===== src/rtl/dmem_pkg.sv =====
// Shared types and helpers for the parametrised data memory controller.
// Lane masks and load extension live here so the datapath can reuse them.
package dmem_pkg;

    typedef enum logic [1:0] {
        SZ_BYTE = 2'd0,
        SZ_HALF = 2'd1,
        SZ_WORD = 2'd2,
        SZ_BAD  = 2'd3
    } mem_size_t;

    typedef enum logic {
        CLEAR = 1'b0,
        READY = 1'b1
    } dmem_state_t;

    typedef struct packed {
        logic        valid;
        logic        err;
        logic [31:0] data;
    } lat_entry_t;

    function automatic logic [3:0] lane_mask(input mem_size_t size, input logic [1:0] lane);
        logic [3:0] m;
        case (size)
            SZ_BYTE: m = 4'b0001 << lane;
            SZ_HALF: m = lane[1] ? 4'b1100 : 4'b0011;
            SZ_WORD: m = 4'b1111;
            default: m = 4'b0000;
        endcase
        return m;
    endfunction

    function automatic logic [31:0] store_replicate(input mem_size_t size, input logic [31:0] wdata);
        logic [31:0] r;
        case (size)
            SZ_BYTE: r = {4{wdata[7:0]}};
            SZ_HALF: r = {2{wdata[15:0]}};
            default: r = wdata;
        endcase
        return r;
    endfunction

    // Shift the addressed lane down to bit 0, then extend to 32 bits.
    function automatic logic [31:0] load_extend(input logic [31:0] word, input mem_size_t size,
                                                input logic [1:0] lane, input logic is_unsigned);
        logic [31:0] sh;
        logic [31:0] r;
        sh = word >> {lane, 3'b000};
        case (size)
            SZ_BYTE: r = is_unsigned ? {24'd0, sh[7:0]} : {{24{sh[7]}}, sh[7:0]};
            SZ_HALF: r = is_unsigned ? {16'd0, sh[15:0]} : {{16{sh[15]}}, sh[15:0]};
            default: r = word;
        endcase
        return r;
    endfunction

endpackage


===== src/rtl/dmem_lat_pipe.sv =====
// Fixed-depth response delay line carrying {valid, err, data}.
// Synchronous active-low clear drops every in-flight response.
module dmem_lat_pipe
    import dmem_pkg::*;
#(
    parameter int unsigned RD_LAT = 1
) (
    input  logic       clk,
    input  logic       reset_n,
    input  lat_entry_t in_entry,
    output lat_entry_t out_entry
);

    lat_entry_t stage [RD_LAT];

    always_ff @(posedge clk) begin
        if (!reset_n) begin
            for (int unsigned i = 0; i < RD_LAT; i++) begin
                stage[i] <= '0;
            end
        end else begin
            stage[0] <= in_entry;
            for (int unsigned i = 1; i < RD_LAT; i++) begin
                stage[i] <= stage[i-1];
            end
        end
    end

    assign out_entry = stage[RD_LAT-1];

endmodule


===== src/rtl/dmem_ctrl.sv =====
// Configurable-depth data memory with byte/half/word access, error reporting,
// a post-reset clear sequencer and a fixed-latency in-order response path.
module dmem_ctrl
    import dmem_pkg::*;
#(
    parameter int unsigned DEPTH  = 64,
    parameter int unsigned RD_LAT = 1
) (
    input  logic        clk,
    input  logic        reset_n,
    input  logic        req_valid,
    output logic        req_ready,
    input  logic        req_write,
    input  logic [1:0]  req_size,
    input  logic        req_unsigned,
    input  logic [31:0] req_addr,
    input  logic [31:0] req_wdata,
    output logic        resp_valid,
    output logic [31:0] resp_data,
    output logic        resp_err
);

    localparam int unsigned AW = $clog2(DEPTH);

    logic [31:0]   ram [DEPTH-1:0];
    dmem_state_t   state;
    logic [AW-1:0] clr_cnt;

    mem_size_t     size;
    logic [AW-1:0] idx;
    logic          accept;
    logic          misaligned;
    logic          out_of_range;
    logic          err;
    logic          wr_en;
    logic [3:0]    mask;
    logic [31:0]   wrep;
    logic [31:0]   rd_word;
    lat_entry_t    pipe_in;
    lat_entry_t    pipe_out;

    assign size         = mem_size_t'(req_size);
    assign idx          = req_addr[AW+1:2];
    assign req_ready    = (state == READY);
    assign accept       = req_valid && req_ready;
    assign misaligned   = ((size == SZ_HALF) && req_addr[0]) ||
                          ((size == SZ_WORD) && (req_addr[1:0] != 2'b00));
    assign out_of_range = |req_addr[31:AW+2];
    assign err          = misaligned || out_of_range || (size == SZ_BAD);
    assign wr_en        = accept && !err && req_write;
    assign mask         = lane_mask(size, req_addr[1:0]);
    assign wrep         = store_replicate(size, req_wdata);
    assign rd_word      = ram[idx];

    always_ff @(posedge clk) begin
        if (!reset_n) begin
            state   <= CLEAR;
            clr_cnt <= '0;
        end else if (state == CLEAR) begin
            clr_cnt <= clr_cnt + AW'(1);
            if (clr_cnt == '1) begin
                state <= READY;
            end
        end
    end

    // Clear and request writes are mutually exclusive: requests are only accepted in READY.
    always_ff @(posedge clk) begin
        if (reset_n) begin
            if (state == CLEAR) begin
                ram[clr_cnt] <= '0;
            end else if (wr_en) begin
                for (int unsigned i = 0; i < 4; i++) begin
                    if (mask[i]) begin
                        ram[idx][8*i +: 8] <= wrep[8*i +: 8];
                    end
                end
            end
        end
    end

    always_comb begin
        pipe_in       = '0;
        pipe_in.valid = accept;
        pipe_in.err   = accept && err;
        if (accept && !err && !req_write) begin
            pipe_in.data = load_extend(rd_word, size, req_addr[1:0], req_unsigned);
        end
    end

    dmem_lat_pipe #(
        .RD_LAT (RD_LAT)
    ) u_lat_pipe (
        .clk       (clk),
        .reset_n   (reset_n),
        .in_entry  (pipe_in),
        .out_entry (pipe_out)
    );

    assign resp_valid = pipe_out.valid;
    assign resp_err   = pipe_out.err;
    assign resp_data  = pipe_out.data;

endmodule


===== config.mk =====
export PLATFORM = ihp-sg13g2
export DESIGN_NAME = dmem_ctrl
export DESIGN_NICKNAME = d
export VERILOG_FILES = /design/src/rtl/dmem_pkg.sv /design/src/rtl/dmem_lat_pipe.sv /design/src/rtl/dmem_ctrl.sv
export SDC_FILE = /design/constraint.sdc
export NUM_CORES = 2
export LEC_CHECK = 0
export BUFFER_PORTS_ARGS = -buffer_cell sg13g2_buf_2
export CORE_MARGIN = 20
export CORE_UTILIZATION = 40
export DETAILED_ROUTE_END_ITERATION = 10
export PLACE_DENSITY = 0.65
export SLEW_MARGIN = 25
export SYNTH_ARGS = -nofsm -noshare
export SYNTH_HDL_FRONTEND = slang
export SYNTH_SLANG_ARGS = --single-unit

===== constraint.sdc =====
create_clock -name clk -period 2.5 [get_ports clk]
set_input_delay 0.375 -clock clk [delete_from_list [all_inputs] [get_ports clk]]
set_output_delay 0.375 -clock clk [all_outputs]
set_load 0.05 [all_outputs]

==> flow_metrics.env <==
export IMPL_status="complete, but fails checks"
export IMPL_violations="fanout limit, setup timing"
export IMPL_synth_area_leader_cell="dfrbpq_1"
export IMPL_setup_viol=7
export IMPL_dp_hpwl_mm=310
export IMPL_vias=59958
export IMPL_maxCapViolCount=0
export IMPL_numCtsBuffers=343
export IMPL_grt_pass1_vias=65551
export IMPL_relSlewSlack_pct=81.1
export IMPL_drive_above_1_share_pct=15.3
export IMPL_routed_via_density=6.16
export IMPL_num_fill_cells=23491
export IMPL_firstDrtPassIters=5
export IMPL_gp_congestion=0.520
export IMPL_postCtsSetupRepairBufs=0
export IMPL_grt_overflow_total=0
export IMPL_layout_common_cells="2132 x mux2_1, 2089 x dfrbpq_1, 2089 x tiehi, 570 x mux4_1, 517 x buf_8"
export IMPL_cts_root_buf="buf_16"
export IMPL_tightest_slew_ns=0.475
export IMPL_fin_crit_sh_pct=101
export IMPL_layout_cells_most_common="mux2_1"
export IMPL_metal2_length_mm=201
export IMPL_start_util_pct=40.3
export IMPL_die_width_um=717
export IMPL_ctsHoldBuffers=0
export IMPL_dr_wl_metal4_mm=6.65
export IMPL_finClkSkew_ns=0.0204
export IMPL_grtUsagemetal2_pct=22.1
export IMPL_crit_path_start_kind="input pin"
export IMPL_cts_clk_slew_worst_paths_ns=0.02
export IMPL_drc=0
export IMPL_wl_per_cell_um=41.9
export IMPL_cts_sinks=2089
export IMPL_tritoncts="done"
export IMPL_end_kind="flop"
export IMPL_synth_comb_area_leader="multiplexers"
export IMPL_grt_pass1_wl_mm=578
export IMPL_grt_start_max_net_pins=17
export IMPL_dp_slack_ns=-0.702
export IMPL_syn_to_final_growth_pct=23.6
export IMPL_min_delay_path_class="flop to flop"
export IMPL_synth_area_top_cells="dfrbpq_1 56%, mux2_1 21%, mux4_1 12%"
export IMPL_worstSetupPathType="input pin to flop"
export IMPL_core_area_mm2=0.455
export IMPL_critical_path_arrival_ns=2.85
export IMPL_powerDensity_mw_per_mm2=353
export IMPL_antenna_found_initial=2
export IMPL_required_ns=2.83
export IMPL_synth_compound_area_share_pct=1.43
export IMPL_ir_worst_vdd_mv=12.4
export IMPL_drtIter0Drc=2962
export IMPL_timing_hold_ws_ns=0.313
export IMPL_track_usage_pct=9.94
export IMPL_ys_ff_latch=2089
export IMPL_p_leak_nw=16200
export IMPL_rsz0062_at_grt="no"
export IMPL_finalPower_w=0.0800
export IMPL_synthMuxAreaShare_pct=33.0
export IMPL_setup_ws_ns=-0.0165
export IMPL_seq_area_frac_synth_pct=55.8
export IMPL_io_pins=106
export IMPL_die_h_um=717
export IMPL_tapCellCount=0
export IMPL_clock_fmax_mhz=397
export IMPL_hold_viol_final=0
export IMPL_use_metal4_pct=0.168
export IMPL_ant_nets=0
export IMPL_dieArea_mm2=0.514
export IMPL_cp_max_fo=8
export IMPL_placementRows=178
export IMPL_synth_simple_area_share_pct=3.31
export IMPL_synth_xor_area_share_pct=0.0396
export IMPL_ys_warn_count=1
export IMPL_syn_avg_cell_area_um2=27.8
export IMPL_grt_util_metal3_pct=17.7
export IMPL_io_buffers=105
export IMPL_fanout_violations=2
export IMPL_cts_htree_levels=6
export IMPL_syn_inst=6582
export IMPL_insertion_delay_ns=0.47
export IMPL_synth_distinct_cells=34
export IMPL_yosysTopAreaCellShare_pct=55.8
export IMPL_timing_final_crit_period_ns=2.52
export IMPL_metal3_length_mm=197
export IMPL_clk_path_buf_depth=4
export IMPL_busiest_layer="Metal2"
export IMPL_slew_violations=0
export IMPL_mappedNetlistArea_mm2=0.183
export IMPL_layout_nets=9781
export IMPL_wirelength_mm=408
-- layout make-up --
class                           count  area (um^2)  share of cell area, %
Clock buffer                      362        16400                   7.25
Clock inverter                      1         5.44                0.00240
Inverter                           23          125                 0.0553
Sequential cell                  2089       102000                   45.2
Timing Repair Buffer             1507        23200                   10.3
Multi-Input combinational cell   3657        69200                   30.5
Antenna cell                        3         16.3                0.00721
Tie cell                         2089        15200                   6.69
-- worst max-delay path: stages --
cell and delay (ns):
buf_2 0.06, or4_1 0.23, buf_4 0.10, a221oi_1 0.13, buf_4 0.14, nand4_1 0.17, buf_4 0.15, nor3_2 0.10
buf_8 0.12, buf_4 0.12, buf_8 0.09, nor4_1 0.04, a21oi_1 0.28, buf_4 0.20, buf_2 0.13, or2_1 0.12
buf_8 0.10, mux2_1 0.17
-- repair_timing --
| item | CTS | global route |
|---|---|---|
| gates resized for setup | 2 | 1 |
| setup endpoints to repair | 29 | 8 |
| pin swaps | 0 | 0 |
-- cells in the mapped netlist (all sizes together) --
master and n:
and4 2, and3 2, mux2 2132, nand2b 43
nor4 15, and2 41, or2 136, dfrbpq 2089
nor2b 24, nor2 84, or4 3, xnor2 4
o21ai 69, a21o 11, inv 23, tiehi 1
nand3 161, nand4 12, xor2 1, mux4 570
nor3 13, a221oi 17, a22oi 77, buf 812
a21oi 85, nand2 155
-- report_power, final --
group          switching, W  internal, W  total (W)
clock                0.0107       0.0211     0.0317
combinational       0.00145      0.00148    0.00293
sequential       0.00000406       0.0453     0.0453
total                0.0121       0.0678     0.0800
-- path summary, 6_finish.rpt --
kind                start           to  slack (ns)  cells after the start
max reg2reg     req_ready  ram[46][14]        0.39                     12
min reg2reg   ram[28][25]  ram[28][25]        0.31                      1
max          req_addr[25]  ram[46][14]       -0.02                     18
min           ram[28][25]  ram[28][25]        0.31                      1
-- sequential cells by signal (all words and copies together) (netlist names) --
name              count
clr_cnt               6
ram                2048
req_ready             1
u_lat_pipe.stage     34
-- per-stage QoR --
stage / utilization [%] / cell area [um^2] / TNS [ns] / instances
after floorplan: - / 198000 / 0 / 8670
after detailed placement: 46.2 / 210000 / -593.15 / 9365
after CTS: 49.8 / 226000 / 0 / 9728
final: 49.8 / 226000 / -0.0318 / 9731
after global routing: 49.8 / 226000 / 0 / 9728
after global placement: 46.1 / 210000 / -659.29 / 9362
-- metal layers --
layer / part of all wire (%) / vias up
Metal4: 1.6 / 59
Metal3: 48 / 901
Metal2: 49 / 28400
Metal5: 0.63 / -
Metal1: - / 30598
-- logic make-up (layout without fill, tap and decap cells) --
logic type,count (synthesis),in the layout
compound gates,259,259
xor+xnor,5,5
buf+inv,835,1893
flops,2089,2089
mux,2702,2702
other cells,1,2092
simple gates,691,691
Note: power is estimated with default switching activity, not from simulation.
